--- config.mk ---
export PLATFORM = ihp-sg13g2
export DESIGN_NAME = snax_tcdm_arbiter_flat
export DESIGN_NICKNAME = d
export VERILOG_FILES = /design/src/rtl/snax_tcdm_arbiter_if.sv /design/src/rtl/snax_tcdm_arbiter.sv /design/src/flat_wrapper.sv
export SDC_FILE = /design/constraint.sdc
export NUM_CORES = 1
export LEC_CHECK = 0
export BUFFER_PORTS_ARGS = -buffer_cell sg13g2_buf_2
export CORE_AREA = 17 17 265 268
export DETAILED_ROUTE_END_ITERATION = 12
export DIE_AREA = 0 0 282 285
export GPL_TIMING_DRIVEN = 0
export SLEW_MARGIN = 0
export SYNTH_ARGS = -nofsm -noshare
export SYNTH_HDL_FRONTEND = slang
export SYNTH_SLANG_ARGS = --single-unit
export TNS_END_PERCENT = 50
--- constraint.sdc ---
create_clock -name clk_i -period 1.4 [get_ports clk_i]
set_clock_uncertainty 0.05 [all_clocks]
set_input_delay 0.21 -clock clk_i [delete_from_list [all_inputs] [get_ports clk_i]]
set_output_delay 0.21 -clock clk_i [all_outputs]
set_load 0.02 [all_outputs]
--- src/rtl/snax_tcdm_arbiter_if.sv ---
// Requester-side and memory-side TCDM signals around the round-robin arbiter.
// The slave modport is the arbiter's view; master is the requesters plus memory.
interface snax_tcdm_arbiter_if #(
  parameter int NumPorts  = 4,
  parameter int AddrWidth = 32,
  parameter int DataWidth = 64
);
  logic [NumPorts-1:0]           in_valid_i;
  logic [NumPorts-1:0]           in_ready_o;
  logic [NumPorts*AddrWidth-1:0] in_addr_i;
  logic [NumPorts-1:0]           in_write_i;
  logic [NumPorts*DataWidth-1:0] in_wdata_i;
  logic [NumPorts-1:0]           in_rvalid_o;
  logic [NumPorts*DataWidth-1:0] in_rdata_o;
  logic                          out_valid_o;
  logic                          out_ready_i;
  logic [AddrWidth-1:0]          out_addr_o;
  logic                          out_write_o;
  logic [DataWidth-1:0]          out_wdata_o;
  logic                          out_rvalid_i;
  logic [DataWidth-1:0]          out_rdata_i;
  logic                          err_o;

  modport slave (
    input  in_valid_i, in_addr_i, in_write_i, in_wdata_i,
    input  out_ready_i, out_rvalid_i, out_rdata_i,
    output in_ready_o, in_rvalid_o, in_rdata_o,
    output out_valid_o, out_addr_o, out_write_o, out_wdata_o, err_o
  );

  modport master (
    output in_valid_i, in_addr_i, in_write_i, in_wdata_i,
    output out_ready_i, out_rvalid_i, out_rdata_i,
    input  in_ready_o, in_rvalid_o, in_rdata_o,
    input  out_valid_o, out_addr_o, out_write_o, out_wdata_o, err_o
  );
endinterface

--- src/rtl/snax_tcdm_arbiter.sv ---
// N-to-1 round-robin TCDM request arbiter; responses are routed back to the issuer
// through a fixed-latency tag pipeline, with a sticky error on response/tag mismatch.
module snax_tcdm_arbiter #(
  parameter int NumPorts   = 4,
  parameter int AddrWidth  = 32,
  parameter int DataWidth  = 64,
  parameter int RspLatency = 1
) (
  input logic                clk_i,
  input logic                rst_i,
  snax_tcdm_arbiter_if.slave bus
);
  localparam int PtrW = (NumPorts > 1) ? $clog2(NumPorts) : 1;

  logic [PtrW-1:0]       rr_ptr_q, rr_ptr_d;
  logic [RspLatency-1:0] tag_valid_q, tag_valid_d;
  logic [PtrW-1:0]       tag_id_q [RspLatency];
  logic [PtrW-1:0]       tag_id_d [RspLatency];
  logic                  err_q, err_d;

  logic [PtrW-1:0] cand;
  logic [PtrW-1:0] grant;
  logic            grant_valid;
  logic            fire;
  logic            tail_valid;
  logic [PtrW-1:0] tail_id;

  // Scan from the highest offset down so the last hit is the first port at or after rr_ptr.
  always_comb begin
    grant       = '0;
    grant_valid = 1'b0;
    cand        = '0;
    for (int i = NumPorts - 1; i >= 0; i--) begin
      cand = PtrW'((int'(rr_ptr_q) + i) % NumPorts);
      if (bus.in_valid_i[cand]) begin
        grant       = cand;
        grant_valid = 1'b1;
      end
    end
  end

  assign fire = grant_valid & bus.out_ready_i;

  always_comb begin
    bus.out_valid_o = grant_valid;
    bus.out_addr_o  = '0;
    bus.out_write_o = 1'b0;
    bus.out_wdata_o = '0;
    bus.in_ready_o  = '0;
    if (grant_valid) begin
      bus.out_addr_o        = bus.in_addr_i[grant*AddrWidth +: AddrWidth];
      bus.out_write_o       = bus.in_write_i[grant];
      bus.out_wdata_o       = bus.in_wdata_i[grant*DataWidth +: DataWidth];
      bus.in_ready_o[grant] = bus.out_ready_i;
    end
  end

  always_comb begin
    rr_ptr_d = rr_ptr_q;
    if (fire) begin
      rr_ptr_d = (grant == PtrW'(NumPorts - 1)) ? '0 : grant + 1'b1;
    end
  end

  // Tag pipeline: stage 0 captures this cycle's fire, the tail lines up with p_valid.
  always_comb begin
    tag_valid_d    = '0;
    tag_id_d       = '{default: '0};
    tag_valid_d[0] = fire;
    tag_id_d[0]    = grant;
    for (int k = 1; k < RspLatency; k++) begin
      tag_valid_d[k] = tag_valid_q[k-1];
      tag_id_d[k]    = tag_id_q[k-1];
    end
  end

  assign tail_valid = tag_valid_q[RspLatency-1];
  assign tail_id    = tag_id_q[RspLatency-1];

  always_comb begin
    bus.in_rvalid_o = '0;
    if (bus.out_rvalid_i && tail_valid) begin
      bus.in_rvalid_o[tail_id] = 1'b1;
    end
    err_d = err_q | (bus.out_rvalid_i ^ tail_valid);
  end

  assign bus.err_o = err_q;

  for (genvar gi = 0; gi < NumPorts; gi++) begin : g_rdata
    assign bus.in_rdata_o[gi*DataWidth +: DataWidth] = bus.out_rdata_i;
  end

  always_ff @(posedge clk_i or posedge rst_i) begin
    if (rst_i) begin
      rr_ptr_q    <= '0;
      tag_valid_q <= '0;
      tag_id_q    <= '{default: '0};
      err_q       <= 1'b0;
    end else begin
      rr_ptr_q    <= rr_ptr_d;
      tag_valid_q <= tag_valid_d;
      tag_id_q    <= tag_id_d;
      err_q       <= err_d;
    end
  end
endmodule
--- src/flat_wrapper.sv ---
// flat-port wrapper written by rule: the top's interface ports become plain ports
module snax_tcdm_arbiter_flat 
#(
  parameter int NumPorts   = 4,
  parameter int AddrWidth  = 32,
  parameter int DataWidth  = 64,
  parameter int RspLatency = 1
)
  (clk_i, rst_i, bus_in_valid_i, bus_in_addr_i, bus_in_write_i, bus_in_wdata_i, bus_out_ready_i, bus_out_rvalid_i, bus_out_rdata_i, bus_in_ready_o, bus_in_rvalid_o, bus_in_rdata_o, bus_out_valid_o, bus_out_addr_o, bus_out_write_o, bus_out_wdata_o, bus_err_o);
  snax_tcdm_arbiter_if #(.NumPorts(NumPorts), .AddrWidth(AddrWidth), .DataWidth(DataWidth)) bus_i ();
  input logic clk_i;
  input logic rst_i;
  input wire logic [$bits(bus_i.in_valid_i)-1:0] bus_in_valid_i;
  input wire logic [$bits(bus_i.in_addr_i)-1:0] bus_in_addr_i;
  input wire logic [$bits(bus_i.in_write_i)-1:0] bus_in_write_i;
  input wire logic [$bits(bus_i.in_wdata_i)-1:0] bus_in_wdata_i;
  input wire logic [$bits(bus_i.out_ready_i)-1:0] bus_out_ready_i;
  input wire logic [$bits(bus_i.out_rvalid_i)-1:0] bus_out_rvalid_i;
  input wire logic [$bits(bus_i.out_rdata_i)-1:0] bus_out_rdata_i;
  output wire logic [$bits(bus_i.in_ready_o)-1:0] bus_in_ready_o;
  output wire logic [$bits(bus_i.in_rvalid_o)-1:0] bus_in_rvalid_o;
  output wire logic [$bits(bus_i.in_rdata_o)-1:0] bus_in_rdata_o;
  output wire logic [$bits(bus_i.out_valid_o)-1:0] bus_out_valid_o;
  output wire logic [$bits(bus_i.out_addr_o)-1:0] bus_out_addr_o;
  output wire logic [$bits(bus_i.out_write_o)-1:0] bus_out_write_o;
  output wire logic [$bits(bus_i.out_wdata_o)-1:0] bus_out_wdata_o;
  output wire logic [$bits(bus_i.err_o)-1:0] bus_err_o;
  assign bus_i.in_valid_i = bus_in_valid_i;
  assign bus_i.in_addr_i = bus_in_addr_i;
  assign bus_i.in_write_i = bus_in_write_i;
  assign bus_i.in_wdata_i = bus_in_wdata_i;
  assign bus_i.out_ready_i = bus_out_ready_i;
  assign bus_i.out_rvalid_i = bus_out_rvalid_i;
  assign bus_i.out_rdata_i = bus_out_rdata_i;
  assign bus_in_ready_o = bus_i.in_ready_o;
  assign bus_in_rvalid_o = bus_i.in_rvalid_o;
  assign bus_in_rdata_o = bus_i.in_rdata_o;
  assign bus_out_valid_o = bus_i.out_valid_o;
  assign bus_out_addr_o = bus_i.out_addr_o;
  assign bus_out_write_o = bus_i.out_write_o;
  assign bus_out_wdata_o = bus_i.out_wdata_o;
  assign bus_err_o = bus_i.err_o;
  snax_tcdm_arbiter #(.NumPorts(NumPorts), .AddrWidth(AddrWidth), .DataWidth(DataWidth), .RspLatency(RspLatency)) u_core (.clk_i(clk_i), .rst_i(rst_i), .bus(bus_i));
endmodule
==> results of run 1 <==
==> cells by family after synthesis <==
group	Yosys count	synth area share
flip-flops	6	0.0355
AND/OR/NAND/NOR	220	0.306
AO/OA/AOI/OAI	209	0.294
multiplexers	1	0.00219
buffers and inverters	358	0.361
==> registers in the layout, indices dropped and copies added, names as in the netlist <==
register / count
u_core.tag_valid_q: 1
u_core.rr_ptr_q: 2
u_core.tag_id_q: 2
u_core.bus.err_o: 1
==> worst max-delay path: stages, from the launching register on <==
cell,delay (ns)
dfrbpq_2,0.19
buf_8,0.08
nor2b_2,0.08
mux2_1,0.12
a21o_1,0.14
buf_8,0.09
buf_16,0.07
buf_16,0.07
buf_4,0.08
buf_16,0.08
buf_16,0.07
buf_16,0.07
a221oi_1,0.21
a21oi_1,0.11
buf_2,0.12
==> layer usage <==
layer   GRT usage  wire length [µm]  vias up  share of wire
Metal5    0.00386               766        -          0.011
Metal4    0.00350              3130       31          0.046
Metal3      0.169             30700      458           0.45
Metal2      0.240             33200     4543           0.49
Metal1          -                 -     4581              -
==> path summary, 6_finish.rpt <==
| path | from | to | slack [ns] | cells after the start |
|---|---|---|---|---|
| max | u_core.rr_ptr_q[1]$_DFFE_PP0P_ | bus_out_wdata_o[33] | -0.56 | 14 |
| min | u_core.bus.err_o$_DFF_PP0_ | u_core.bus.err_o$_DFF_PP0_ | 0.27 | 1 |
| max reg2reg | u_core.rr_ptr_q[1]$_DFFE_PP0P_ | u_core.rr_ptr_q[1]$_DFFE_PP0P_ | 0.02 | 12 |
| min reg2reg | u_core.bus.err_o$_DFF_PP0_ | u_core.bus.err_o$_DFF_PP0_ | 0.27 | 1 |
| max in group asynchronous | rst_i | u_core.rr_ptr_q[0]$_DFFE_PP0P_ | 0.89 | 2 |
| min in group asynchronous | rst_i | u_core.tag_id_q[1]$_DFF_PP0_ | 0.38 | 2 |
==> final cells by class <==
type                    instances  area, µm²  area share
flip-flops and latches          6        296      0.0152
clock buffers                   3       70.8     0.00363
multi-input cells             430       5090       0.261
repair buffers                909      10400       0.533
plain buffers                 343       3580       0.184
inverters                       8       59.9     0.00307
==> per-stage QoR <==
| stage | cell area, µm² | setup TNS (ns) | total power, µW | util | hold slack (ns) |
|---|---|---|---|---|---|
| floorplan | 8280 | 0 | 2500 | - | 0.266 |
| global placement | 15100 | -25.25 | 4330 | 0.249 | 0.256 |
| detailed placement | 15800 | -105.65 | 4560 | 0.259 | 0.253 |
| CTS | 19000 | -37.72 | 6270 | 0.313 | 0.261 |
| global route | 19500 | -50.52 | 6890 | 0.320 | 0.277 |
| finish | 19500 | -41.68 | 6590 | 0.320 | 0.267 |
==> what timing repair did <==
action,in CTS,in global routing
gates cloned,0,0
pin swaps,88,72
endpoints found under the setup margin,107,103
setup buffers,60,10
gates resized for setup,323,54
==> power by group <==
part	total, µW	internal, µW	switching, µW
clock	219	157	59.3
sequential	277	260	16.2
combinational	6100	3260	2830
total	6590	3680	2910
==> layout by cell type (no fill, tap or decap), drive strengths merged <==
cell type / instances
nor4: 1
a22oi: 2
nor2: 3
dfrbpq: 6
or2: 1
a21o: 3
buf: 1255
nand3: 98
inv: 8
a221oi: 97
or3: 1
and2: 3
o21ai: 6
nor3: 3
and3: 1
a21oi: 101
nand2b: 4
nand2: 5
nor2b: 2
and4: 98
mux2: 1
==> flow_summary.toml, run 1 <==
[run_status]
status = "finished with violations"
violations = "setup timing"

[place]
dp_slack_ns = -1.25
portBuffers = 754
dp_hpwl_um = 58900
gp_congestion = 0.651
dp.cells = 1635

[sta]
post-route-period-util = 1.40
min_period_ns = 1.96
worst_slew_pin_slew_ns = 0.356
fmax_mhz = 510
worst_slack_ns = -0.562
finalMaxSlewViolations = 0
rsz0062_at_grt = "yes"
drv_fanout = 0
finalHoldViolCount = 0
max_slew_margin = 0.858
setup_viol = 102

[cts]
cts_tree = "done"
cts_buffer_depth = 2
cts_buffers = 3
clk_latency_ns = 0.12
clk_pin_slew_ns = 0.02
hold_buffers = 0
cts.sinks = 6
cts.htree.levels = 1
cts-root-buf = "buf_8"

[route]
drc = 0
vias_per_cell = 5.66
wirelength_um = 67700
drt_iter0_markers = 926
via_count = 9613
postRouteAntennaNets = 0
wl_per_cell_um = 39.9
dr.pass1.iters = 6

[die]
n_tap_cell = 0
dieArea_um2 = 80400
fp.dieW_um = 282
row_count = 65
io_pins = 823
die_h_um = 285
core_um2 = 60900
floorplan.initialDensity = 0.136

[worst_hold_path]
hold_path_class = "reg2reg"

[layout]
nets = 2161
layoutNonFillerInstCount = 1699
diodes = 0
layout-drive-gt1-share = 0.574
fillCellCount = 4107
area_growth_pct = 135

[synth]
synth_top_area_cell = "buf_1"
synthesis.nets = 1254
synth_seq_area_share = 0.0355
synthDistinctLibCells = 27
yosysWarnings = 1
synthTopCellsByCount = "buf_1, a21oi_1, and4_1, nand3_1, a221oi_1"
synth_top_area_share = 0.246
postSynthAreaPerCell_um2 = 10.4
syn-instance-count = 794
netlist_area_um2 = 8280
yosys_most_used_dff = "dfrbpq_1"
synthTopCellsByArea = "buf_1, and4_1, a221oi_1"
ys_ff_latch = 6
yosysMostFrequentCell = "buf_1"

[grt]
grt-ovfl-total = 0
grt_max_degree = 9
antenna_found_initial = 1
grtUsageTotal = 0.102
grt_pass1_wl_um = 89300
grt_pass1_vias = 9714

[pwr]
irDropWorstVdd_mv = 6.61
power.density_nw_per_um2 = 339
p_leak_uw = 2.79

[worst_setup_path]
path_max_fanout = 7
worst-setup-path-type = "reg2out"
critPathArrivalTime_ns = 1.70
end_kind = "output port"
crit_path_start_kind = "flip-flop"
required_ns = 1.14

[job]
cap_violations = 0
No activity file was read; power rests on OpenSTA's default activity.
==> inputs of run 2 (changes only) <==
- RECOVER_POWER: default -> 50
- SKIP_LAST_GASP: default -> 1
==> run 2 against run 1 <==
The flow still finishes with violations (setup timing). Routed wire length is 0.18% lower. Hold slack worse by 0.0039 ns. First-iteration DRC count down 9.8%.
==> flow_summary.toml, run 2 (synthesis gave the netlist of run 1 again) <==
[sta]
timing.hold.ws_ns = 0.263
finalMaxSlewViolations = 0
setup_viol = 103
finalHoldViolCount = 0
max_slew_margin = 0.830
rsz0062_at_grt = "yes"
min_period_ns = 2.03
worst_slack_ns = -0.627
drv_fanout = 0
fmax_mhz = 493
post-route-period-util = 1.45
worst_slew_pin_slew_ns = 0.427

[worst_setup_path]
reg2reg_slack_ns = -0.04
critPathLaunch = "u_core.rr_ptr_q[1]$_DFFE_PP0P_"
end_kind = "output port"
crit_path_start_kind = "flip-flop"
crit_family = "compound AO/OA/AOI/OAI gates"
worst-setup-path-type = "reg2out"
cpPeakStageDelay_ns = 0.39
path_buf_inv = 6
path_cells = "buf_8, nor2b_2, mux2_1, a21o_1, buf_8, buf_16, buf_16, buf_1, a221oi_1, a21oi_1, buf_2"
r2r_start = "u_core.rr_ptr_q[1]$_DFFE_PP0P_"
reg2reg_to = "u_core.rr_ptr_q[1]$_DFFE_PP0P_"
crit_slowest_cell = "a221oi_1"
required_ns = 1.14
rr_worst_depth = 12
critPathArrivalTime_ns = 1.77
path_max_fanout = 7

[pwr]
irDropWorstVdd_mv = 5.35
power_frac_seq = 0.044
combPwrFrac = 0.921
power.density_nw_per_um2 = 335
internal-power_uw = 3430
p_switching_uw = 2870
switching_share = 0.455
power.share.clock = 0.035
p_leak_uw = 2.80

[route]
vias_per_cell = 5.70
via_count = 9653
wirelength_um = 67600
drt_iter0_markers = 835
dr.pass1.iters = 7
drc = 0
postRouteAntennaNets = 0
wl_per_cell_um = 39.9

[cts]
clk_pin_slew_ns = 0.02
clk_latency_ns = 0.12
cts_buffers = 3
cts-root-buf = "buf_8"
cts.sinks = 6
cts_buffer_depth = 2
cts.htree.levels = 1
cts_tree = "done"

[die]
die_h_um = 285
fp.dieW_um = 282
core_um2 = 60900
row_count = 65
io_pins = 823
n_tap_cell = 0
floorplan.initialDensity = 0.136
dieArea_um2 = 80400

[grt]
antenna_found_initial = 1
grtUsageTotal = 0.102
grt_max_degree = 9
grt-ovfl-total = 0
grt_pass1_vias = 9678
grt_pass1_wl_um = 89500

[layout]
layoutNonFillerInstCount = 1693
final_cell_mix = "buf_2, buf_1, nand3_1"
top_regs = "u_core.rr_ptr_q (2), u_core.tag_id_q (2)"
mostFrequentLayoutCell = "buf_2"
final_cell_area_um2 = 18800
layout-drive-gt1-share = 0.490
nets = 2155
area_growth_pct = 127
diodes = 0

[job]
cap_violations = 0

[place]
post_dp_cell_area_um2 = 15800
portBuffers = 754
dp_hpwl_um = 58900
gp_congestion = 0.651
dp.cells = 1635

[worst_hold_path]
hp-start = "u_core.bus.err_o$_DFF_PP0_"
hold_path_class = "reg2reg"
hold_depth = 1
holdPathEnd = "u_core.bus.err_o$_DFF_PP0_"

[run_status]
violations = "setup timing"
status = "finished with violations"
run 2: changes by cell type in the layout (fill, tap and decap cells not counted), sizes merged:
cell  before   now
buf     1255  1249
run 2: metrics by stage:
step,util,worst slack [ns],total power (µW),setup TNS [ns]
floorplan,-,0.0580,2500,0
detailed placement,0.259,-1.25,4560,-105.65
CTS,0.308,-0.535,6120,-39.71
global route,0.308,-0.635,6600,-49.74
finish,0.308,-0.627,6300,-41.33
global placement,0.249,-0.417,4330,-25.25
run 2: what timing repair did:
action                                  in CTS  in global routing
pin swaps                                   77                 40
hold buffers                                 0                  0
setup buffers                               60                  5
gates cloned                                 0                  0
gates resized for setup                    280                 50
endpoints found under the setup margin     107                104
run 2: power groups by stage:
stage	logic (µW)	registers (µW)	clock network, µW
after global routing	6100	276	226
after floorplan	2230	268	0
after CTS	5630	272	213
after global placement	4060	270	0
final	5800	275	220
after detailed placement	4290	271	0
run 2: how the worst max path moves through the flow:
stage                     endpoint  cells past startpoint
2_1_floorplan  bus_out_wdata_o[19]                      9
3_3_place_gp    bus_out_wdata_o[8]                      9
3_5_place_dp   bus_out_wdata_o[31]                     12
4_1_cts        bus_out_wdata_o[24]                     12
5_1_grt        bus_out_wdata_o[24]                     12
6_report       bus_out_wdata_o[45]                     11
run 2: cell type report:
cell class                 count  area, µm²
buffer                       343       3490
inverter                       8       63.5
fill                        4238      42100
sequential                     6        296
clock buffer                   3       70.8
timing repair buffer         903       9800
multi-input combinational    430       5050
run 2: metal layers:
metal / vias up / GRT usage / wire length, µm
Metal1: 4574 / - / -
Metal2: 4559 / 0.240 / 33100
Metal3: 483 / 0.170 / 30700
Metal4: 37 / 0.00496 / 3130
Metal5: - / 0.00246 / 672
==> inputs of run 3 (changes only) <==
- PLACE_DENSITY: default -> 0.41
==> run 3 against run 2 <==
The flow still finishes with violations (setup timing). Highest routed layer unchanged. Global-route usage about the same. Die area unchanged. First-iteration DRC count decreased by 33%. Flip-flop and latch count unchanged. Sequential power about the same. Largest power group unchanged.
==> flow_summary.toml, run 3 (synthesis gave the netlist of run 1 again) <==
[route]
vias_per_cell = 5.41
dr.pass1.iters = 5
drt_iter0_markers = 556
wirelength_um = 67800
postRouteAntennaNets = 0
via_count = 9119
drc = 0
wl_per_cell_um = 40.2

[sta]
min_period_ns = 1.89
finalHoldViolCount = 0
finalMaxSlewViolations = 0
worst_slew_pin_slew_ns = 0.317
rsz0062_at_grt = "yes"
max_slew_margin = 0.873
drv_fanout = 0
setup_viol = 102
fmax_mhz = 530
worst_slack_ns = -0.488
post-route-period-util = 1.35

[die]
die_h_um = 285
n_tap_cell = 0
dieArea_um2 = 80400
row_count = 65
io_pins = 823
core_um2 = 60900
fp.dieW_um = 282
floorplan.initialDensity = 0.136

[worst_hold_path]
hp-start = "u_core.bus.err_o$_DFF_PP0_"
hold_path_class = "reg2reg"

[grt]
grt-ovfl-total = 0
grt_max_degree = 9
grtUsageTotal = 0.103
antenna_found_initial = 0
grt_pass1_vias = 9579
grt_pass1_wl_um = 89100

[layout]
diodes = 0
layoutNonFillerInstCount = 1685
layout-drive-gt1-share = 0.483
fillCellCount = 4436
multi_input_area_um2 = 5050
mostFrequentLayoutCell = "buf_2"
nets = 2147
top_regs = "u_core.rr_ptr_q (2), u_core.tag_id_q (2)"
area_growth_pct = 124
final_cell_mix = "buf_2, buf_1, nand3_1"
final-seq-area_um2 = 296

[worst_setup_path]
critPathLaunch = "u_core.rr_ptr_q[1]$_DFFE_PP0P_"
path_cells = "buf_8, nor2b_2, mux2_1, a21o_1, buf_8, buf_2, buf_4, buf_8, a221oi_1, a21oi_1, buf_2"
cp_common_cell = "buf_8"
worst-setup-path-type = "reg2out"
required_ns = 1.14
path_max_fanout = 8
end_kind = "output port"
r2r_start = "u_core.rr_ptr_q[1]$_DFFE_PP0P_"
crit_slowest_cell = "a221oi_1"
path_buf_inv = 6
crit_path_start_kind = "flip-flop"
critPathArrivalTime_ns = 1.63
cpPeakStageDelay_ns = 0.29
crit_family = "buffers and inverters"

[cts]
cts_buffer_depth = 2
cts_buffers = 3
cts-root-buf = "buf_8"
cts.sinks = 6
clk_latency_ns = 0.12
cts_tree = "done"
clk_pin_slew_ns = 0.02
cts.htree.levels = 1

[job]
cap_violations = 0

[pwr]
power.density_nw_per_um2 = 332
power_uw = 6150
p_leak_uw = 2.78
irDropWorstVdd_mv = 4.25

[run_status]
status = "finished with violations"
violations = "setup timing"

[place]
dp.cells = 1635
portBuffers = 754
dp_hpwl_um = 60200
gp_congestion = 0.632
-- run 3: cell count changes in the layout (fill, tap and decap cells not counted), sizes merged --
| cell | change |
|---|---|
| buf | -8 |
-- run 3: final cells by class --
type,count,share of cell area
Buffer,341,0.178
Clock buffer,3,0.00382
Inverter,8,0.00314
Multi-Input combinational cell,430,0.273
Sequential cell,6,0.0160
Timing Repair Buffer,897,0.526
-- run 3: metrics by stage --
| stage | setup TNS [ns] | setup WS, ns | hold slack (ns) | util | area, µm² |
|---|---|---|---|---|---|
| 6_report | -34.34 | -0.488 | 0.232 | 0.304 | 18500 |
| 3_5_place_dp | -93.43 | -1.21 | 0.231 | 0.259 | 15800 |
| 3_3_place_gp | -22.29 | -0.365 | 0.225 | 0.249 | 15100 |
| 4_1_cts | -35.14 | -0.448 | 0.237 | 0.294 | 17900 |
| 5_1_grt | -44.15 | -0.523 | 0.248 | 0.304 | 18500 |
| 2_1_floorplan | 0 | 0.0580 | 0.266 | - | 8280 |
-- run 3: where the power goes --
part	internal, µW	switching, µW
Sequential	260	11.9
Combinational	2960	2710
Clock	157	49.5
Total	3380	2780
-- run 3: timing repair --
item                                    in CTS  in global routing
endpoints found under the setup margin     107                104
gates cloned                                 0                  0
setup buffers                               38                 21
hold buffers                                 0                  0
pin swaps                                   65                 56
resized for setup                          206                103
-- run 3: path summary, 6_finish.rpt --
kind | cells past startpoint | slack, ns | endpoint
max | 11 | -0.49 | bus_out_addr_o[29]
max in group asynchronous | 2 | 0.89 | u_core.tag_valid_q$_DFF_PP0_
max reg2reg | 11 | 0.02 | u_core.rr_ptr_q[1]$_DFFE_PP0P_
min in group asynchronous | 2 | 0.39 | u_core.rr_ptr_q[1]$_DFFE_PP0P_
min reg2reg | 1 | 0.23 | u_core.bus.err_o$_DFF_PP0_
min | 1 | 0.23 | u_core.bus.err_o$_DFF_PP0_
-- run 3: routing by layer --
metal	track usage	vias up	wire, µm
Metal1	-	4551	-
Metal2	0.238	4386	34400
Metal3	0.177	179	32000
Metal4	0.00178	3	1300
Metal5	0	-	24
